`src/rtl/game_timer_if.sv`:
```
// Signal bundle between the game timer and its surroundings: raw button and
// game-state status in, elapsed-time count and pulses out.
interface game_timer_if #(
    parameter int unsigned TIME_W = 11
);
    logic              btn_raw;
    logic              playerDied;
    logic              menuScreen;
    logic              winScreen;
    logic [TIME_W-1:0] game_time;
    logic              tick;
    logic              userSel;

    modport master (
        output btn_raw, playerDied, menuScreen, winScreen,
        input  game_time, tick, userSel
    );

    modport slave (
        input  btn_raw, playerDied, menuScreen, winScreen,
        output game_time, tick, userSel
    );
endinterface

```
`src/rtl/game_timer.sv`:
```
// Game timer: prescaled, saturating game_time counter with clear/hold control
// from the sequencer and collision block, plus a synchronized, debounced
// single-pulse userSel from the raw push-button.
module game_timer #(
    parameter int unsigned TICK_DIV        = 2500000,
    parameter int unsigned DEBOUNCE_CYCLES = 250000,
    parameter int unsigned TIME_W          = 11
) (
    input logic         clk,
    input logic         reset,
    game_timer_if.slave bus
);
    localparam int unsigned PRESC_W = (TICK_DIV > 1) ? $clog2(TICK_DIV) : 1;
    localparam int unsigned DB_W    = (DEBOUNCE_CYCLES > 1) ? $clog2(DEBOUNCE_CYCLES) : 1;
    localparam logic [PRESC_W-1:0] PRESC_LAST = PRESC_W'(TICK_DIV - 1);
    localparam logic [DB_W-1:0]    DB_LAST    = DB_W'(DEBOUNCE_CYCLES - 1);
    localparam logic [TIME_W-1:0]  TIME_MAX   = '1;

    typedef enum logic [1:0] {
        MODE_CLEAR,
        MODE_HOLD,
        MODE_RUN
    } mode_t;

    mode_t             mode;
    logic [1:0]        sync_q;
    logic [1:0]        warm_q;
    logic              btn_s;
    logic              armed;
    logic [DB_W-1:0]   db_cnt;
    logic              stable;
    logic              stable_d;
    logic              user_sel_q;
    logic [PRESC_W-1:0] presc;
    logic [TIME_W-1:0] game_time_q;
    logic              tick_q;

    assign btn_s         = sync_q[1];
    assign bus.game_time = game_time_q;
    assign bus.tick      = tick_q;
    assign bus.userSel   = user_sel_q;

    // Timer mode decode: death and menu clear, win screen holds, else run.
    always_comb begin
        mode = MODE_RUN;
        if (bus.playerDied || bus.menuScreen) begin
            mode = MODE_CLEAR;
        end else if (bus.winScreen) begin
            mode = MODE_HOLD;
        end
    end

    // Two-flop synchronizer for the raw button; warm_q marks when btn_s
    // reflects a real sample rather than the reset value.
    always_ff @(posedge clk or posedge reset) begin
        if (reset) begin
            sync_q <= '0;
            warm_q <= '0;
        end else begin
            sync_q <= {sync_q[0], bus.btn_raw};
            warm_q <= {warm_q[0], 1'b1};
        end
    end

    // Debounce btn_s into stable and emit one userSel pulse per accepted press.
    // armed only sets once a genuine released level has been seen, so a button
    // held through reset cannot produce a pulse until it is released.
    always_ff @(posedge clk or posedge reset) begin
        if (reset) begin
            armed      <= 1'b0;
            db_cnt     <= '0;
            stable     <= 1'b0;
            stable_d   <= 1'b0;
            user_sel_q <= 1'b0;
        end else begin
            if (warm_q[1] && !btn_s) begin
                armed <= 1'b1;
            end
            if (btn_s != stable) begin
                if (db_cnt == DB_LAST) begin
                    stable <= btn_s;
                    db_cnt <= '0;
                end else begin
                    db_cnt <= db_cnt + 1'b1;
                end
            end else begin
                db_cnt <= '0;
            end
            stable_d   <= stable;
            user_sel_q <= armed & stable & ~stable_d;
        end
    end

    // Prescaler and saturating game_time; tick marks each real increment.
    always_ff @(posedge clk or posedge reset) begin
        if (reset) begin
            presc       <= '0;
            game_time_q <= '0;
            tick_q      <= 1'b0;
        end else begin
            case (mode)
                MODE_CLEAR: begin
                    presc       <= '0;
                    game_time_q <= '0;
                    tick_q      <= 1'b0;
                end
                MODE_HOLD: begin
                    tick_q <= 1'b0;
                end
                default: begin
                    if (presc == PRESC_LAST) begin
                        presc <= '0;
                        if (game_time_q != TIME_MAX) begin
                            game_time_q <= game_time_q + 1'b1;
                            tick_q      <= 1'b1;
                        end else begin
                            tick_q <= 1'b0;
                        end
                    end else begin
                        presc  <= presc + 1'b1;
                        tick_q <= 1'b0;
                    end
                end
            endcase
        end
    end
endmodule

```
`src/flat_wrapper.sv`:
```
// flat-port wrapper written by rule: the top's interface ports become plain ports
module game_timer_flat 
#(
    parameter int unsigned TICK_DIV        = 2500000,
    parameter int unsigned DEBOUNCE_CYCLES = 250000,
    parameter int unsigned TIME_W          = 11
)
  (clk, reset, bus_btn_raw, bus_playerDied, bus_menuScreen, bus_winScreen, bus_game_time, bus_tick, bus_userSel);
  game_timer_if #(.TIME_W(TIME_W)) bus_i ();
  input logic clk;
  input logic reset;
  input wire logic [$bits(bus_i.btn_raw)-1:0] bus_btn_raw;
  input wire logic [$bits(bus_i.playerDied)-1:0] bus_playerDied;
  input wire logic [$bits(bus_i.menuScreen)-1:0] bus_menuScreen;
  input wire logic [$bits(bus_i.winScreen)-1:0] bus_winScreen;
  output wire logic [$bits(bus_i.game_time)-1:0] bus_game_time;
  output wire logic [$bits(bus_i.tick)-1:0] bus_tick;
  output wire logic [$bits(bus_i.userSel)-1:0] bus_userSel;
  assign bus_i.btn_raw = bus_btn_raw;
  assign bus_i.playerDied = bus_playerDied;
  assign bus_i.menuScreen = bus_menuScreen;
  assign bus_i.winScreen = bus_winScreen;
  assign bus_game_time = bus_i.game_time;
  assign bus_tick = bus_i.tick;
  assign bus_userSel = bus_i.userSel;
  game_timer #(.TICK_DIV(TICK_DIV), .DEBOUNCE_CYCLES(DEBOUNCE_CYCLES), .TIME_W(TIME_W)) u_core (.clk(clk), .reset(reset), .bus(bus_i));
endmodule
```
`config.mk`:
```
export PLATFORM = ihp-sg13g2
export DESIGN_NAME = game_timer_flat
export DESIGN_NICKNAME = d
export VERILOG_FILES = /design/src/rtl/game_timer_if.sv /design/src/rtl/game_timer.sv /design/src/flat_wrapper.sv
export SDC_FILE = /design/constraint.sdc
export NUM_CORES = 1
export LEC_CHECK = 0
export BUFFER_PORTS_ARGS = -buffer_cell sg13g2_buf_4
export CORE_ASPECT_RATIO = 1.25
export CORE_MARGIN = 20
export CORE_UTILIZATION = 60
export CTS_BUF_LIST = sg13g2_buf_2 sg13g2_buf_4 sg13g2_buf_8
export CTS_CLUSTER_SIZE = 6
export DETAILED_ROUTE_END_ITERATION = 6
export GPL_ROUTABILITY_DRIVEN = 1
export PLACE_DENSITY = 0.85
export REMOVE_ABC_BUFFERS = 1
export SYNTH_ARGS = -nofsm -noshare
export SYNTH_HDL_FRONTEND = slang
export SYNTH_SLANG_ARGS = --single-unit
export TNS_END_PERCENT = 30
```
`constraint.sdc`:
```
create_clock -name clk -period 3.8 [get_ports clk]
set_input_delay 0.38 -clock clk [delete_from_list [all_inputs] [get_ports clk]]
set_output_delay 0.38 -clock clk [all_outputs]
set_load 0.005 [all_outputs]
```
`ihp-sg13g2_excerpts/config.mk`:
```
# Some lines of ihp-sg13g2/config.mk
# The design's config.mk overrides what is set with ?=.
export DONT_USE_CELLS += \
sg13g2_lgcp_1 \
sg13g2_sighold \
sg13g2_slgcp_1 \
sg13g2_dfrbp_2
export CORE_MARGIN ?= 17.5
export PLACE_DENSITY ?= 0.65
export MIN_ROUTING_LAYER    ?= Metal2
export MAX_ROUTING_LAYER    ?= Metal5
```
`ihp-sg13g2_excerpts/tech.lef`:
```
# Some lines of ihp-sg13g2/lef/sg13g2_tech.lef
LAYER Metal2
  TYPE ROUTING ;
  DIRECTION VERTICAL ;
  PITCH 0.48 ;
  WIDTH 0.20 ;
END Metal2
LAYER Metal3
  TYPE ROUTING ;
  DIRECTION HORIZONTAL ;
  PITCH 0.42 ;
  WIDTH 0.20 ;
END Metal3
LAYER Metal4
  TYPE ROUTING ;
  DIRECTION VERTICAL ;
  PITCH 0.48 ;
  WIDTH 0.20 ;
END Metal4
LAYER Metal5
  TYPE ROUTING ;
  DIRECTION HORIZONTAL ;
  PITCH 0.42 ;
  WIDTH 0.20 ;
END Metal5
# Some lines of ihp-sg13g2/lef/sg13g2_stdcell.lef
SITE CoreSite
  CLASS CORE ;
  SIZE 0.48 BY 3.78 ;
END CoreSite
```
`ihp-sg13g2_excerpts/setRC.tcl`:
```
# Some lines of ihp-sg13g2/setRC.tcl
# Resistance in kohm and capacitance in pF, per um of wire. Final timing uses extracted values instead.
set_layer_rc -layer Metal2 -resistance 2.53519E-03 -capacitance 1.69121E-04
set_layer_rc -layer Metal3 -resistance 1.54329E-03 -capacitance 1.82832E-04
set_layer_rc -layer Metal4 -resistance 6.31424E-04 -capacitance 1.66454E-04
set_layer_rc -layer Metal5 -resistance 6.84051E-04 -capacitance 8.57431E-05
set_wire_rc -signal -resistance 2.07259E-03 -capacitance 1.73072E-04
set_wire_rc -clock -resistance 2.48603E-03 -capacitance 1.44812E-04
```
`ihp-sg13g2_excerpts/cells.lib`:
```
/* Excerpt of the cell library that the flow read, with its values unchanged. It holds, for a
   selection of cell families, the type with the most instances after synthesis of the first run. It
   also covers part of the worst setup path after layout of the first run. Some of that path's arcs
   have their delay table, in full. Other cells, attributes and tables are omitted. */
/* ihp-sg13g2/lib/sg13g2_stdcell_typ_1p20V_25C.lib */
library (sg13g2_stdcell_typ_1p20V_25C) {
  delay_model : table_lookup;
  capacitive_load_unit (1,pf);
  leakage_power_unit : "1pW";
  time_unit : "1ns";
  voltage_unit : "1V";
  nom_temperature : 25;
  nom_voltage : 1.2;
  operating_conditions (sg13g2_stdcell_typ_1p20V_25C) {
    process : 1;
    temperature : 25;
    voltage : 1.2;
  }
  lu_table_template (TIMING_DELAY_7x7ds1) {
    variable_1 : input_net_transition;
    variable_2 : total_output_net_capacitance;
  }
  cell (sg13g2_a21oi_1) {
    area : 9.072;
    cell_leakage_power : 114.477;
    pin (Y) {
      direction : "output";
      function : "!((A1*A2)+B1)";
    }
    pin (A1) {
      direction : "input";
      capacitance : 0.00301392;
    }
    pin (A2) {
      direction : "input";
      capacitance : 0.00304949;
    }
    pin (B1) {
      direction : "input";
      capacitance : 0.00287829;
    }
  }
  cell (sg13g2_buf_1) {
    area : 7.2576;
    pin (X) {
      direction : "output";
      function : "A";
      timing () {
        related_pin : "A";
        timing_sense : positive_unate;
        timing_type : combinational;
        cell_fall (TIMING_DELAY_7x7ds1) {
          index_1 ("0.0186, 0.0966, 0.174, 0.3294, 0.6408, 1.263, 2.5074");
          index_2 ("0.001, 0.0234, 0.039, 0.0648, 0.108, 0.18, 0.3");
          values ( \
            "0.0526983, 0.107891, 0.142774, 0.200168, 0.296146, 0.455843, 0.722237", \
            "0.0854813, 0.142136, 0.177085, 0.234525, 0.330515, 0.491617, 0.756459", \
            "0.105421, 0.163464, 0.198522, 0.256115, 0.352066, 0.511884, 0.778005", \
            "0.132725, 0.194589, 0.229552, 0.287209, 0.383192, 0.54323, 0.809102", \
            "0.16867, 0.237272, 0.27227, 0.32979, 0.425438, 0.585066, 0.851331", \
            "0.212305, 0.292907, 0.329177, 0.387075, 0.482603, 0.641712, 0.908017", \
            "0.262584, 0.362418, 0.402889, 0.463657, 0.559591, 0.719389, 0.985341" \
          );
        }
      }
    }
    pin (A) {
      direction : "input";
      capacitance : 0.00226339;
    }
  }
  cell (sg13g2_dfrbpq_1) {
    area : 48.9888;
    cell_leakage_power : 510.516;
    pin (Q) {
      direction : "output";
      function : "IQ";
    }
    pin (CLK) {
      direction : "input";
      capacitance : 0.00276968;
    }
    pin (D) {
      direction : "input";
      capacitance : 0.00141962;
    }
    pin (RESET_B) {
      direction : "input";
      capacitance : 0.00508666;
    }
    ff (IQ,IQN) {
      clear : "RESET_B'";
      clocked_on : "CLK";
      next_state : "D";
    }
  }
  cell (sg13g2_nand3_1) {
    area : 9.072;
    cell_leakage_power : 87.1848;
    pin (Y) {
      direction : "output";
      function : "!(A*B*C)";
    }
    pin (A) {
      direction : "input";
      capacitance : 0.00287977;
    }
    pin (B) {
      direction : "input";
      capacitance : 0.00300949;
    }
    pin (C) {
      direction : "input";
      capacitance : 0.00297917;
    }
  }
  cell (sg13g2_nand4_1) {
    area : 10.8864;
    pin (Y) {
      direction : "output";
      function : "!(A*B*C*D)";
      timing () {
        related_pin : "D";
        timing_sense : negative_unate;
        timing_type : combinational;
        cell_fall (TIMING_DELAY_7x7ds1) {
          index_1 ("0.0186, 0.0966, 0.174, 0.3294, 0.6408, 1.263, 2.5074");
          index_2 ("0.001, 0.0234, 0.039, 0.0648, 0.108, 0.18, 0.3");
          values ( \
            "0.0829563, 0.26089, 0.383439, 0.585524, 0.924268, 1.4886, 2.429", \
            "0.108794, 0.289985, 0.412895, 0.615797, 0.954387, 1.51909, 2.45905", \
            "0.1265, 0.313436, 0.436884, 0.639755, 0.978807, 1.54337, 2.48389", \
            "0.15249, 0.354015, 0.480567, 0.684932, 1.02435, 1.58912, 2.53059", \
            "0.187634, 0.422377, 0.557601, 0.77073, 1.11463, 1.68012, 2.62139", \
            "0.228723, 0.531543, 0.685669, 0.918641, 1.28188, 1.86062, 2.80524", \
            "0.284925, 0.693449, 0.885356, 1.15815, 1.56272, 2.18255, 3.1595" \
          );
        }
      }
    }
    pin (A) {
      direction : "input";
      capacitance : 0.00287103;
    }
    pin (B) {
      direction : "input";
      capacitance : 0.00301034;
    }
    pin (C) {
      direction : "input";
      capacitance : 0.00302907;
    }
    pin (D) {
      direction : "input";
      capacitance : 0.00299934;
    }
  }
  cell (sg13g2_nor2_1) {
    area : 7.2576;
    cell_leakage_power : 82.9235;
    pin (Y) {
      direction : "output";
      function : "!(A+B)";
    }
    pin (A) {
      direction : "input";
      capacitance : 0.00304068;
    }
    pin (B) {
      direction : "input";
      capacitance : 0.00291906;
    }
  }
  cell (sg13g2_or3_1) {
    area : 12.7008;
    pin (X) {
      direction : "output";
      function : "(A+B+C)";
      timing () {
        related_pin : "B";
        timing_sense : positive_unate;
        timing_type : combinational;
        cell_fall (TIMING_DELAY_7x7ds1) {
          index_1 ("0.0186, 0.0966, 0.174, 0.3294, 0.6408, 1.263, 2.5074");
          index_2 ("0.001, 0.0234, 0.039, 0.0648, 0.108, 0.18, 0.3");
          values ( \
            "0.128107, 0.203094, 0.240933, 0.300179, 0.396809, 0.556906, 0.823261", \
            "0.156272, 0.231527, 0.269774, 0.328907, 0.425563, 0.585704, 0.852069", \
            "0.177169, 0.254006, 0.292505, 0.351961, 0.448708, 0.608977, 0.87564", \
            "0.209146, 0.28931, 0.328312, 0.388304, 0.485781, 0.645965, 0.91237", \
            "0.253286, 0.340232, 0.380473, 0.440705, 0.538595, 0.699444, 0.966367", \
            "0.31122, 0.411361, 0.453286, 0.516435, 0.613602, 0.774322, 1.04102", \
            "0.38955, 0.50993, 0.557556, 0.623937, 0.725409, 0.886033, 1.15326" \
          );
        }
      }
    }
    pin (A) {
      direction : "input";
      capacitance : 0.00259423;
    }
    pin (B) {
      direction : "input";
      capacitance : 0.00252763;
    }
    pin (C) {
      direction : "input";
      capacitance : 0.00240308;
    }
  }
  cell (sg13g2_xor2_1) {
    area : 14.5152;
    cell_leakage_power : 184.817;
    pin (X) {
      direction : "output";
      function : "(A^B)";
    }
    pin (A) {
      direction : "input";
      capacitance : 0.00574527;
    }
    pin (B) {
      direction : "input";
      capacitance : 0.00513561;
    }
  }
}
```
Word level (Yosys, flattened, before mapping)
Cells that the tools add are included.
{"block": "classes", "n_bitwise": 4, "n_eq_ne": 5, "n_shift": 0, "n_mux": 12, "order_cmp": 0, "n_addsub": 3, "mul": 0, "n_reduce_logical": 9, "n_div": 0}
{"operator": "$pmux W22 S2", "count": 1}
{"operator": "$mux W18", "count": 2}
{"operator": "$add A22 B1 Y22 const B", "count": 1}
{"operator": "$eq A22 B22 Y1 const B", "count": 1}
{"operator": "$mux W11", "count": 2}
{"operator": "$mux W22", "count": 1}
{"operator": "$pmux W11 S2", "count": 1}
{"operator": "$add A18 B1 Y18 const B", "count": 1}
{"operator": "$eq A18 B18 Y1 const B", "count": 1}
{"operator": "$add A11 B1 Y11 const B", "count": 1}
{"operator": "$ne A11 B11 Y1 const B", "count": 1}
{"operator": "$mux W2", "count": 2}
{"operator": "$reduce_bool A2 Y1", "count": 2}
{"operator": "$mux W1", "count": 3}
{"operator": "$reduce_and A3 Y1", "count": 1}
{"operator": "$and A1 B1 Y1", "count": 2}
{"operator": "$eq A2 B1 Y1 const B", "count": 1}
{"operator": "$logic_not A2 Y1", "count": 1}
{"operator": "$not A1 Y1", "count": 2}
{"operator": "$reduce_and A2 Y1", "count": 1}
{"operator": "$reduce_or A2 Y1", "count": 1}
{"operator": "$logic_and A1 B1 Y1", "count": 1}
{"operator": "$logic_not A1 Y1", "count": 1}
{"operator": "$logic_or A1 B1 Y1", "count": 1}
{"operator": "$ne A1 B1 Y1", "count": 1}
{"block": "totals", "inputBits": 6, "ff_bits": 60, "mem_bits_rw": 0, "word_cells": 43, "latch_bits": 0, "romBits": 0, "n_memories": 0, "out_inout_bits": 13}

Depth between registers and ports, before layout
Gate-level depths: netlist of the first run.
{"block": "logic_depth", "ltp_word": 5, "depth_mapped": 7, "ltp_nobuf": 5}

Worst setup path before layout of the first run
Ideal clock, no wire load.
{"block": "synth_path", "kind": "flip-flop to flip-flop", "start": "register u_core.db_cnt[0]", "end": "register u_core.db_cnt[16]", "n_path_buf": 0, "synth_period_minus_slack_ns": 1.246, "path_stages_with_launch": 6, "required_ns": 3.675, "t_arrival_ns": 1.121, "setup_slack_ns": 2.554, "setup_time_ns": 0.125, "path_cell_list": "dfrbpq_1 -> nand4_1 -> nor4_2 -> nand3_1 -> or3_1 -> a21oi_1"}
{"block": "synth_via", "elab_chain_len": 3}
{"item": "from (decl)", "line": "game_timer.sv:30", "rtl": "logic [DB_W-1:0] db_cnt;"}
{"item": "from (signal assigned)", "line": "game_timer.sv:84", "rtl": "db_cnt <= db_cnt + 1'b1;"}
{"item": "$add A18 B1 Y18 or $eq A18 B18 Y1 (tied branches)", "line": "game_timer.sv:84, game_timer.sv:80"}
{"item": "$mux W18 (*)", "line": "game_timer.sv:80", "rtl": "if (db_cnt == DB_LAST) begin"}
{"item": "$mux W18 (*)", "line": "game_timer.sv:79", "rtl": "if (btn_s != stable) begin"}
Mark *: on every way between the ends. The rest lies on a longest branch, timed or not.
A chain may end at the register's enable or synchronous reset.

Final worst setup path of the first run
{"block": "layout_path", "start": "register u_core.presc[2]", "end": "register u_core.game_time_q[2], in the netlist u_core.bus.game_time[2]"}
{"block": "layout_via", "elab_chain_len": 3}
{"item": "from (decl)", "line": "game_timer.sv:34", "rtl": "logic [PRESC_W-1:0] presc;"}
{"item": "from (signal assigned)", "line": "game_timer.sv:120", "rtl": "presc <= presc + 1'b1;"}
{"item": "$eq A22 B22 Y1", "line": "game_timer.sv:111", "rtl": "if (presc == PRESC_LAST) begin"}
{"item": "$reduce_bool A2 Y1 (no source line)"}
{"item": "$reduce_and A3 Y1 (no source line)"}
{"item": "to (signal assigned)", "line": "game_timer.sv:114", "rtl": "game_time_q <= game_time_q + 1'b1;"}
{"item": "to (decl)", "line": "game_timer.sv:35", "rtl": "logic [TIME_W-1:0] game_time_q;"}
Every way passes these cells.

Use of the excerpt's cells after synthesis of the first run
{"lib_cell": "dfrbpq_1", "count": 60, "area_um2": 2939.3}
{"lib_cell": "nor2_1", "count": 47, "area_um2": 341.1}
{"lib_cell": "xor2_1", "count": 24, "area_um2": 348.4}
{"lib_cell": "nand3_1", "count": 19, "area_um2": 172.4}
{"lib_cell": "nand4_1", "count": 17, "area_um2": 185.1}
{"lib_cell": "a21oi_1", "count": 15, "area_um2": 136.1}
{"lib_cell": "buf_1", "count": 9, "area_um2": 65.3}
{"lib_cell": "or3_1", "count": 7, "area_um2": 88.9}
{"lib_cell": "other types (20)", "count": 102, "area_um2": 1072.3}
{"lib_cell": "all cells", "count": 300, "area_um2": 5348.9}

Worst setup path after layout of the first run, arc by arc
Loads are pin plus wire capacitance. Wire resistance can move a delay away from a plain table lookup.
{"block": "layout_launch", "kind": "flip-flop to flip-flop", "launch_clock_arrival_ns": 0.3280}
{"lib_cell": "dfrbpq_1", "arc": "CLK->Q", "edges": "rise->rise", "input_wire_delay_ns": 0.0000, "in_slew_ns": 0.0316, "fanout": 4, "load_pF": 0.0187, "cell_delay_ns": 0.2142, "t_out_ns": 0.5423}
{"lib_cell": "nand4_1", "arc": "C->Y", "edges": "rise->fall", "input_wire_delay_ns": 0.0001, "in_slew_ns": 0.0837, "fanout": 4, "load_pF": 0.0174, "cell_delay_ns": 0.2331, "t_out_ns": 0.7755}
{"lib_cell": "nor2_2", "arc": "B->Y", "edges": "fall->rise", "input_wire_delay_ns": 0.0001, "in_slew_ns": 0.2197, "fanout": 5, "load_pF": 0.0240, "cell_delay_ns": 0.1762, "t_out_ns": 0.9518}
{"lib_cell": "nand4_1", "arc": "D->Y", "edges": "rise->fall", "input_wire_delay_ns": 0.0002, "in_slew_ns": 0.1442, "fanout": 6, "load_pF": 0.0260, "cell_delay_ns": 0.3242, "t_out_ns": 1.2762}
{"lib_cell": "buf_1", "arc": "A->X", "edges": "fall->fall", "input_wire_delay_ns": 0.0006, "in_slew_ns": 0.3074, "fanout": 8, "load_pF": 0.0375, "cell_delay_ns": 0.2213, "t_out_ns": 1.4982}
{"lib_cell": "or3_1", "arc": "B->X", "edges": "fall->fall", "input_wire_delay_ns": 0.0005, "in_slew_ns": 0.1234, "fanout": 1, "load_pF": 0.0076, "cell_delay_ns": 0.1857, "t_out_ns": 1.6844}
{"lib_cell": "a21oi_1", "arc": "A2->Y", "edges": "fall->rise", "input_wire_delay_ns": 0.0001, "in_slew_ns": 0.0470, "fanout": 1, "load_pF": 0.0022, "cell_delay_ns": 0.0727, "t_out_ns": 1.7571}
{"block": "layout_capture", "t_arrival_ns": 1.7571, "required_ns": 4.0028, "setup_slack_ns": 2.2457}

==> run summary, run 1 <==
The final route contains 2,247 vias. For the wire length on Metal2, the log shows 4.961 mm. The floorplan die width came out at 124.5 um. By startpoint and endpoint, the worst setup path is classified as register to register. The relative max-transition margin was 0.7818; the number of ports placed on the die boundary was 19.

The power density relative to cell area was 227.1 mW/mm2; the routed via count divided by cell count was 6.513. The checks that failed: max-fanout violations. The HPWL after detailed placement is 6.082 mm.

The slew at the pin closest to its max-slew limit is 0.5471 ns, and the clock insertion delay at the later pin of the skew report is 0.33 ns. Clock tree skew after final layout: 0.007133 ns. For the all-layer global routing usage, the log shows 0.06673. The number of max-fanout violations in the final report came out at 1.

The run gives 60 as the clock net sink count. TritonCTS built the clock tree. The via count of the first global-routing pass is 2,189, and the largest fanout on the critical path is 8.

The number of max-slew violations in the final report is 0, and the initial detailed-routing violation count is 182. Worst-case register-to-register setup slack: 2.25 ns. For the worst setup path, the data arrival time is 1.76 ns.

In this run, synthesis produced a sequential element count of 60. In this run the static leakage power is 0.1935 uW. The detailed-route DRC error count is 0. For the instance count of the mapped netlist, the log shows 300. The flow inserted 0 tap cells. In this run the worst setup path begins at u_core.presc[2]. The logs give 0 for the number of antenna violations at the first check in global routing and 0.6239 for the initial core utilization. Kind of capture point of the worst setup path: a register. The worst path in the final design needs a cycle of 1.554 ns, including I/O delays and setup. Measured along the y axis, the die boundary spans 145.6 um. Setup violations remaining at the end of the flow were counted as 0. The post-cts resize count is 0. The class of the tightest hold or removal check was primary input to register.

Setup repair after global routing left no endpoint under its margin. The number of setup buffers added after CTS is 0. The H-tree was split into 4 levels. Max-cap violations in this run came to 0.

The tools report the final wirelength as 8.223 mm. The number of antenna diodes in the final layout is 0. Cell at the root of the clock tree: buf_4. The tools report the core utilization of the finished layout as 0.7075. The tools report the aggregate negative setup slack as 0 ns. The flow ran to the end, but the final reports show violations. The run gives 28 as the number of different library cells in the post-synthesis netlist. The wire length of the first global-routing pass was 13.62 mm; the number of hold violations in the final report was 0. Data on the critical path is required at its endpoint by 4.00 ns. For the count of synthesis-stage warnings from yosys, the log shows 1. For the area of the die, the log shows 0.01811 mm2.

The quantity of I/O buffers inserted on ports was 18. The launching point of the worst reg2reg path was u_core.presc[2]. The clock-pin slew reported for the worst setup and hold paths after clock tree synthesis works out to 0.03 ns. The final clock period utilization by the worst path was 0.4090; the CTS buffer count was 17.

The floorplan has 27 rows. The tools report the worst hold path startpoint as bus_btn_raw. Largest net degree at the start of global routing: 17. For the final weighted congestion in routability-driven placement, the log shows 0.4814. For the maximum clock rate, the log shows 643.4 MHz. The post-detailed-route wirelength per cell is 23.83 um, and the wire length on Metal3 is 2.931 mm.

The maximum count of clock buffers along a single path came out at 2. The netlist area before placement was 0.005349 mm2. The number of hold buffers added after CTS came out at 0. Before antenna repair, the detailed router went through 4 iterations. For the sequential share of the synthesized area, the log shows 0.5495. The count of antenna-violating nets left after detailed routing was 0; the final net count was 349.

The largest vdd supply drop was 2.048 mV; the total global routing overflow was 0. The total core area came out at 0.008573 mm2. The fraction of final layout cells sized beyond drive strength 1 was 0.1101; the relative area change from synthesis to final layout was 13.40%. The tools report the launching element type of the critical path as a register. Detailed routing placed a total of 318 um of wire on Metal4.

A synthesized cell averages 17.83 um2.
[layer usage]
| metal | global-route usage | part of all wire |
|---|---|---|
| Metal5 | 0 | 0.0013 |
| Metal4 | 0 | 0.039 |
| Metal3 | 0.08558 | 0.36 |
| Metal2 | 0.1952 | 0.60 |
[stage by stage]
stage | hold WS (ns) | worst slack (ns) | cell area, um2 | total power (uW) | instances
after floorplan | 0.1836 | 2.160 | 5274 | 880.8 | 290
after CTS | 0.1329 | 2.265 | 6066 | 1384 | 345
after global routing | 0.1177 | 2.150 | 6066 | 1414 | 345
after detailed placement | 0.1842 | 2.168 | 5652 | 892.1 | 324
after global placement | 0.1849 | 2.232 | 5652 | 891.5 | 324
final | 0.1436 | 2.246 | 6066 | 1378 | 345
[cells by family after synthesis]
kind of cell,count (synthesis),share of synthesized area
AOI/OAI and AO/OA,25,0.04308
xor gates and xnor gates,35,0.09498
buffers and inverters,20,0.02408
DFF,60,0.5495
muxes,2,0.006784
other,1,0.001357
and+or+nand+nor,157,0.2802
[cell usage after synthesis]
cell,n,share of area
dfrbpq_1,60,0.55
nor2_1,47,0.064
xor2_1,24,0.065
nand3_1,19,0.032
nand2_1,18,0.024
nand4_1,17,0.035
a21oi_1,15,0.025
xnor2_1,11,0.030
and4_1,10,0.027
inv_1,10,0.010
buf_1,9,0.012
o21ai_1,9,0.015
and2_1,8,0.014
or3_1,7,0.017
and3_1,6,0.014
nor3_1,6,0.010
nor4_1,4,0.0081
or4_1,4,0.011
nor2b_1,3,0.0051
or2_1,3,0.0051
mux2_1,2,0.0068
nor4_2,2,0.0081
a21o_1,1,0.0024
buf_2,1,0.0017
nand2b_1,1,0.0017
nand3b_1,1,0.0024
nor2_2,1,0.0020
tiehi,1,0.0014
[cell type report]
| cell class | instances | area [um2] |
|---|---|---|
| fillers | 379 | 2508 |
| multi-input cells | 219 | 2273 |
| tie cells | 1 | 7.258 |
| inverters | 10 | 54.43 |
| flip-flops and latches | 60 | 2939 |
| clock buffers | 17 | 391.9 |
| clock inverters | 4 | 21.77 |
| repair buffers | 34 | 377.4 |
[path summary, 6_finish.rpt]
kind                       cells after the start                 endpoint
setup / recovery                               6  u_core.bus.game_time[2]
hold / removal                                 1         u_core.sync_q[0]
setup reg to reg                               6  u_core.bus.game_time[2]
hold reg to reg                                0         u_core.warm_q[1]
max in group asynchronous                      5         u_core.db_cnt[4]
min in group asynchronous                      2         u_core.presc[14]
[flip-flops by register name (all words and copies together), names as in the netlist]
register	count
u_core.presc	22
u_core.db_cnt	18
u_core.bus.game_time	11
u_core.sync_q	2
u_core.warm_q	2
u_core.armed	1
u_core.bus.tick	1
u_core.bus.userSel	1
u_core.stable	1
u_core.stable_d	1
[critical path, cell delays in order, from the launching register on]
cell and delay (ns):
dfrbpq_1 0.21, nand4_1 0.23, nor2_2 0.18, nand4_1 0.32
buf_1 0.22, or3_1 0.19, a21oi_1 0.07
[report_power, final]
group / switching [uW] / internal (uW)
Sequential: 2.76 / 857
Clock: 174 / 319
Combinational: 17.3 / 7.04
[placed cells by master, fill, tap and decap left out]
cell / synthesis / layout
a21o_1: 1 / 1
a21oi_1: 15 / 15
and2_1: 8 / 8
and3_1: 6 / 6
and4_1: 10 / 10
buf_1: 9 / 16
buf_4: 0 / 19
buf_8: 0 / 16
dfrbpq_1: 60 / 60
inv_1: 10 / 14
mux2_1: 2 / 2
nand2_1: 18 / 18
nand2b_1: 1 / 1
nand3_1: 19 / 19
nand3b_1: 1 / 1
nand4_1: 17 / 17
nor2_1: 47 / 47
nor2_2: 1 / 1
nor2b_1: 3 / 3
nor3_1: 6 / 6
nor4_1: 4 / 4
nor4_2: 2 / 2
o21ai_1: 9 / 9
or2_1: 3 / 3
or3_1: 7 / 7
or4_1: 4 / 4
tiehi: 1 / 1
xnor2_1: 11 / 11
xor2_1: 24 / 24
Note: power is estimated with default switching activity, not from simulation.
==> inputs of run 2 (changes only) <==
--- a/config.mk
+++ b/config.mk
@@ -5,15 +5,16 @@
 export SDC_FILE = /design/constraint.sdc
 export NUM_CORES = 1
 export LEC_CHECK = 0
+export ABC_AREA = 1
 export BUFFER_PORTS_ARGS = -buffer_cell sg13g2_buf_4
 export CORE_ASPECT_RATIO = 1.25
 export CORE_MARGIN = 20
-export CORE_UTILIZATION = 60
+export CORE_UTILIZATION = 55
 export CTS_BUF_LIST = sg13g2_buf_2 sg13g2_buf_4 sg13g2_buf_8
 export CTS_CLUSTER_SIZE = 6
 export DETAILED_ROUTE_END_ITERATION = 6
 export GPL_ROUTABILITY_DRIVEN = 1
-export PLACE_DENSITY = 0.85
+export PLACE_DENSITY = 0.82
 export REMOVE_ABC_BUFFERS = 1
 export SYNTH_ARGS = -nofsm -noshare
 export SYNTH_HDL_FRONTEND = slang
==> constraint.sdc (replaced) <==
create_clock -name clk -period 1.4 [get_ports clk]
set_input_delay 0.14 -clock clk [delete_from_list [all_inputs] [get_ports clk]]
set_output_delay 0.14 -clock clk [all_outputs]
set_load 0.005 [all_outputs]
==> run 2 against run 1 <==
  * The run ends with max-fanout violations, negative setup slack unresolved
  * Largest cell class unchanged
  * Die area increased by 2.8%
  * Fmax fell by 3.0%
  * Critical endpoint is now u_core.bus.game_time[5]
  * Routed wire length is 17% higher
  * Largest power group unchanged
==> run summary, run 2 <==
The flow ran to the end, but the final reports show violations. The final reports fail on max-fanout violations, negative setup slack. Max-cap violations in this run came to 0.

The instance count of the mapped netlist is 322. For the data required time at the worst endpoint, the log shows 1.58 ns. Area share of and/or/nand/nor cells after synthesis: 0.2881.

Wire segments on Metal4 add up to 800 um in the final route. The share of the synthesized area in compound gates (AO/OA/AOI/OAI) is 0.05868, and the routed via count divided by cell count is 6.066. The slew at the pin closest to its max-slew limit is 0.3143 ns, and the quantity of I/O buffers inserted on ports is 18. Area share of xor/xnor cells in the synthesized design: 0.008535. The area share of the largest cell type after synthesis came out at 0.5761.

The clock tree skew after final layout came out at 0.004261 ns. TritonCTS built the clock tree. The detailed-route DRC error count is 0. The portion of netlist area occupied by mux cells works out to 0.003556. For this design the static power due to leakage is 0.1912 uW. The number of clock buffers added by TritonCTS is 17. By instance count, the leading cell after synthesis is dfrbpq_1. The tools report the all-layer global routing usage as 0.06767. Register ranked first by flip-flop count: u_core.presc. For this run, the leading register cell type out of synthesis is dfrbpq_1. Setup repair after global routing could not meet its margin everywhere. The floorplan die width was 126.1 um; the largest fanout on the critical path was 2. The clock net sink count was 60; the fraction of final layout cells sized beyond drive strength 1 was 0.1808. The Metal4 layer usage reported by global route was 0.002287; the wire length on Metal2 was 5.571 mm. The number of different library cells in the post-synthesis netlist is 26. The run gives 19 as the number of ports placed on the die boundary. The relative area change from synthesis to final layout came out at 27.03%. The tools report the total core area as 0.008769 mm2.

The largest area contributor in the synthesized netlist is dfrbpq_1. After synthesis, the largest family of logic cells by area is simple AND/OR/NAND/NOR gates. STA classifies the critical path endpoint as a register.

The register bit count reported by yosys is 60. CTS placed an instance of buf_4 at the clock tree root. The post-place setup slack is -0.03755 ns, and the placed wire-length estimate is 6.066 mm.

Global routing finished with a remaining overflow of 0. The number of max-fanout violations in the final report came out at 1. Dividing the detail-routed wire length by the instance count gives 22.10 um. At the end of routability-driven placement, the weighted congestion stood at 0.4812. The run gives -0.2026 ns as the minimum setup slack in the final design. The power density relative to cell area was 582.2 mW/mm2; the flip-flop count of the largest register, all copies and words added was 22. By startpoint and endpoint, the worst setup path is classified as register to register. The data arrival time of the worst path was 1.78 ns. The fraction of Metal2 tracks used by global routing came out at 0.1918.

The logs give 0 for the number of max-slew violations in the final report and 27 for the row count. The number of hold violations in the final report was 0. The maximum count of clock buffers along a single path was 2. By count the netlist is led by 60 x dfrbpq_1, 54 x inv_1, 42 x nor2_1.

The class of the tightest hold or removal check was primary input to register. The cell area that synthesis handed to floorplanning was 0.005102 mm2. The number of vias after detailed routing is 2,651. Clock-pin slew was measured on the worst setup and hold paths at 0.03 ns. The top cell types in the final layout, fill and taps aside, are 67 x buf_1, 57 x inv_1, 57 x dfrbpq_1. The run gives 0 as the count of antenna-violating nets left after detailed routing. The commonest non-fill, non-tap cell in the layout is buf_1. The number of antenna violations at the first check in global routing came out at 0. The logs give 0.8747 for the relative max-transition margin and 4 for the maximum level of the CTS H-tree. The wire length on Metal3 was 3.270 mm; the core utilization of the finished layout was 0.7391. Sequential share of the synthesized area: 0.5761.

Yosys attributes the largest share of cell area to dfrbpq_1 58%, nor2_1 6.0%, inv_1 5.8%. For this run, the top clock speed supported by timing is 624.0 MHz. STA classifies the critical path startpoint as a register. In this run the vertical extent of the chip is 147.7 um. The logs give 350 for the fill cell total of the finished layout and 0.01863 mm2 for the area of the die. Subtracting the final worst setup slack from the clock period gives 1.603 ns. For the clock insertion delay at the later pin of the skew report, the log shows 0.32 ns. Setup violations remaining at the end of the flow were counted as 16. The first TritonRoute pass finished after 4 iterations.

The via count of the first global-routing pass came out at 2,313. The tools report the number of standard cells in the final layout excluding fillers as 437. The run gives 2.701 mV as the largest vdd supply drop.

The global routing stage identified its most utilized layer as Metal2. The logs give 1 for the count of synthesis-stage warnings from yosys and 390 for the total instance count after detailed placement. Final clock period utilization by the worst path: 1.145. The run gives 9.656 mm as the final wirelength. The number of diodes was 0; the initial detailed-routing violation count was 195. The design received a total of 0 well taps at floorplan. Averaged over all synthesized cells, the footprint is 15.85 um2.

The run gives 0.5818 as the initial core utilization. The final layout contains 441 nets. The first global-routing pass estimated 14.05 mm of wire. For the Metal3 capacity usage during global routing, the log shows 0.09002.

Entering global routing, the biggest net connects 17 pins.
## run 2: worst max-delay path, cell delays in order, from the launching register on
cell	delay, ns
dfrbpq_1	0.19
nand3_1	0.15
nor2_2	0.11
nand2_2	0.08
buf_1	0.07
buf_1	0.06
buf_1	0.06
buf_1	0.06
buf_1	0.06
buf_1	0.07
buf_1	0.07
buf_1	0.06
buf_1	0.06
buf_1	0.06
buf_1	0.08
nand2_1	0.05
nand3_1	0.08
o21ai_1	0.07
## run 2: repair_timing
action / 4_1_cts / 5_1_grt
resized for setup: 7 / 13
endpoints found under the hold margin: 1 / 0
setup buffers: 4 / 21
hold buffers: 1 / 0
endpoints found under the setup margin: 15 / 25
pin swaps: 4 / 6
## run 2: final cells by class
class / instances / area [um2] / area share
clock buffer: 17 / 391.9 / 0.06047
clock inverter: 4 / 21.77 / 0.003359
inverter: 55 / 303.0 / 0.04675
multi-input combinational: 203 / 1891 / 0.2917
sequential: 60 / 2945 / 0.4544
tie: 1 / 7.258 / 0.001120
timing repair buffer: 97 / 921.7 / 0.1422
## run 2: kinds of logic after synthesis
| logic type | Yosys count |
|---|---|
| AOI/OAI and AO/OA | 32 |
| xor gates and xnor gates | 3 |
| buffers and inverters | 58 |
| DFF | 60 |
| muxes | 1 |
| other | 1 |
| and+or+nand+nor | 167 |
## run 2: final timing paths
kind	start	endpoint	slack, ns	depth (start not counted)
max	u_core.bus.game_time[2]	u_core.bus.game_time[5]	-0.20	17
min	bus_winScreen	u_core.presc[0]	0.04	3
max reg2reg	u_core.bus.game_time[2]	u_core.bus.game_time[5]	-0.20	17
min reg2reg	u_core.warm_q[0]	u_core.warm_q[1]	0.19	0
max in group asynchronous	reset	u_core.warm_q[0]	0.83	4
min in group asynchronous	reset	u_core.bus.game_time[5]	0.22	2
## run 2: layer usage
layer | up-vias | share of wire
Metal5 | - | 0.0013
Metal4 | 2 | 0.083
Metal3 | 130 | 0.34
Metal2 | 1190 | 0.58
Metal1 | 1329 | -
## run 2: metrics by stage
step           cell area, um2   TNS, ns  hold slack, ns  total power (uW)
2_1_floorplan            5079  -0.02922          0.1722              2392
3_3_place_gp             5752         0          0.1843              2426
3_5_place_dp             5752   -0.2925          0.1858              2428
4_1_cts                  6261   -0.1239         0.03076              3778
5_1_grt                  6481    -4.247         0.02720              3884
6_report                 6481    -1.505         0.04273              3773
## run 2: power breakdown
| group | total [uW] | internal, uW | switching [uW] |
|---|---|---|---|
| Combinational | 86.4 | 31.5 | 54.8 |
| Clock | 1360 | 867 | 491 |
| Sequential | 2330 | 2320 | 3.95 |
==> inputs of run 3 (changes only) <==
--- a/config.mk
+++ b/config.mk
@@ -16,6 +16,7 @@
 export GPL_ROUTABILITY_DRIVEN = 1
 export PLACE_DENSITY = 0.82
 export REMOVE_ABC_BUFFERS = 1
+export SETUP_SLACK_MARGIN = 0.4
 export SYNTH_ARGS = -nofsm -noshare
 export SYNTH_HDL_FRONTEND = slang
 export SYNTH_SLANG_ARGS = --single-unit
==> run 3 against run 2 <==
  * The run still ends with max-fanout violations, negative setup slack unresolved
  * Combinational power is 6.5% higher
  * Critical path depth stayed put
  * Die area stayed put
  * Clock power hardly changed
  * Critical endpoint unchanged
==> run summary, run 3 (same netlist as run 2, synthesis figures left out) <==
The flow ran to the end, but the final reports show violations. The final reports fail on max-fanout violations, negative setup slack. For the number of max-fanout violations in the final report, the log shows 1.

Clock-pin slew was measured on the worst setup and hold paths at 0.03 ns. After detailed routing, the Metal4 layer carries 1.237 mm of wire. The die extent in y came out at 147.7 um.

The Metal3 capacity usage during global routing is 0.09271. The cell with the largest stage delay on the worst path is dfrbpq_1. Leaving out fill and tap cells, the most frequent cell in the layout is buf_1. The finished layout holds 450 standard cells, fillers aside. The power density relative to cell area is 563.6 mW/mm2, and the detailed-route DRC error count is 0.

The clock net sink count is 60, and the total instance count after detailed placement is 390. The logs give -3.387 ns for the aggregate negative setup slack and 567.2 MHz for the maximum clock rate. The tools report the placed wire-length estimate as 6.066 mm. The floorplan step defined a die boundary enclosing 0.01863 mm2. Summed over all cells, the static leakage comes to 0.1828 uW.

TritonCTS built the clock tree. Setup repair after global routing could not meet its margin everywhere. Metal4 layer usage reported by global route: 0.003049. The total overflow left after global routing is 0. The CTS buffer count was 17.

STA classifies the critical path startpoint as a register. In the final layout, flip-flops and latches occupy 0.002950 mm2. The clock insertion delay at the later pin of the skew report was 0.33 ns; the number of max-slew violations in the final report was 0. The floorplan has 27 rows. The final route contains 2,815 vias.

CTS built an H-tree with a depth of 4. The routed via count divided by cell count was 6.256. The fraction of final layout cells sized beyond drive strength 1 works out to 0.2689. The tools report the relative max-transition margin as 0.8718. Along the worst path, the maximum fanout reaches 2. For the number of hold violations in the final report, the log shows 0. The data arrival time of the worst path came out at 1.94 ns. The via count of the first global-routing pass was 2,461; the relative area change from synthesis to final layout was 31.72%. The tools report the number of ports placed on the die boundary as 19. Clock period minus final worst setup slack: 1.763 ns. More flip-flops sit in one register than any other, and that register is u_core.presc.

The final net count was 454; the final count of negative-setup-slack endpoints was 24. The global routing stage identified its most utilized layer as Metal2. The root buffer cell chosen for the clock tree is buf_4. The detailed-routing iteration count for the pre-antenna-repair pass was 5.

Leaving out fill and tap cells, the most frequent cells in the layout are 74 x buf_1, 54 x dfrbpq_1, 50 x inv_1. The register with the most flip-flops in the layout has 22 of them. The total core area is 0.008769 mm2, and the final weighted congestion in routability-driven placement is 0.4812.

The fill cell total of the finished layout is 321, and the wire length on Metal2 is 6.174 mm. The final clock period utilization by the worst path came out at 1.259. Walking the worst path, the cells encountered are nand3_1, nor2_2, nand2_2, buf_1, buf_1, buf_1, buf_1, buf_1, buf_1, buf_1, buf_1, buf_1, buf_1, buf_1, nand2_1, nand3_1, o21ai_1. Entering global routing, the biggest net connects 17 pins.

The multi-input combinational cells in the finished layout cover a total of 0.002021 mm2. Data required time at the worst endpoint: 1.58 ns. The class of the tightest hold or removal check was primary input to register. The number of antenna violations at the first check in global routing was 0; the worst-case register-to-register setup slack was -0.36 ns.

The logs give -0.3630 ns for the minimum setup slack in the final design and 0 for the count of antenna-violating nets left after detailed routing. For this floorplan the total number of well-tap instances is 0. The tools report the clock tree skew after final layout as 0.004973 ns. The post-detailed-route wirelength per cell was 24.57 um. The routed design uses 3.640 mm of Metal3 wire. In this run the deepest clock path goes through 2 buffers. After the first detailed-routing iteration, the DRC count stood at 288. The tools report the largest vdd supply drop as 5.856 mV.

Wire length of the first global-routing pass: 15.17 mm. The die is 126.1 um wide. For the final wirelength, the log shows 11.06 mm. For the fraction of Metal2 tracks used by global routing, the log shows 0.2114. The all-layer global routing usage was 0.07283. The number of diodes is 0.

Cell with the most instances on the worst path: buf_1. In this design, the stage delay of the slowest critical-path cell is 0.19 ns. At the pin with the least slew margin, the transition time is 0.3215 ns. The quantity of I/O buffers inserted on ports works out to 18. Initial core utilization: 0.5818.

STA classifies the critical path endpoint as a register. The tools report the max-capacitance violation count as 0. The worst setup path is of the register to register kind.
run 3: final timing paths:
kind                                    startpoint                      end  depth (start not counted)
min reg2reg                       u_core.sync_q[0]         u_core.sync_q[1]                          0
max in group asynchronous                    reset         u_core.presc[13]                          4
min in group asynchronous                    reset  u_core.bus.game_time[5]                          2
max                        u_core.bus.game_time[1]  u_core.bus.game_time[5]                         17
min                                  bus_winScreen          u_core.presc[0]                          3
max reg2reg                u_core.bus.game_time[1]  u_core.bus.game_time[5]                         17
run 3: final cells by class:
cell class,count,share of cell area
clock buffer,17,0.05832
multi-input combinational,203,0.3008
inverter,55,0.04698
clock inverter,4,0.003240
sequential,60,0.4390
timing repair buffer,110,0.1506
tie,1,0.001080
run 3: repair_timing:
action | CTS | global route
endpoints found under the setup margin | 39 | 44
gates resized for setup | 35 | 25
hold buffers | 1 | 0
pin swaps | 20 | 25
setup buffers | 20 | 18
endpoints found under the hold margin | 1 | 0
run 3: power breakdown:
part           total (uW)  switching (uW)  internal, uW
clock network        1370             499           867
logic                92.0            59.1          32.8
registers            2330            3.98          2330
total                3790             562          3230
run 3: stage by stage:
step | area (um2) | power (uW) | hold WS (ns) | setup slack, ns | utilization
after floorplan | 5079 | 2392 | 0.1722 | -0.0004869 | -
after global placement | 5752 | 2426 | 0.1843 | 0.008026 | 0.6559
after detailed placement | 5752 | 2428 | 0.1858 | -0.03755 | 0.6559
after CTS | 6497 | 3783 | 0.03076 | -0.02725 | 0.7409
after global routing | 6721 | 3889 | 0.009155 | -0.4429 | 0.7664
final | 6721 | 3788 | 0.02843 | -0.3630 | 0.7664
run 3: worst max-delay path: cells and delay by family, from the launching register on:
| kind | cells | cell delay (ns) |
|---|---|---|
| buf+inv | 11 | 0.79 |
| simple gates | 5 | 0.53 |
| flops | 1 | 0.19 |
| compound gates | 1 | 0.08 |
run 3: per-layer routing:
| metal | share of wire | up-vias |
|---|---|---|
| Metal5 | 0.00027 | - |
| Metal3 | 0.33 | 176 |
| Metal2 | 0.56 | 1276 |
| Metal1 | - | 1361 |
| Metal4 | 0.11 | 2 |
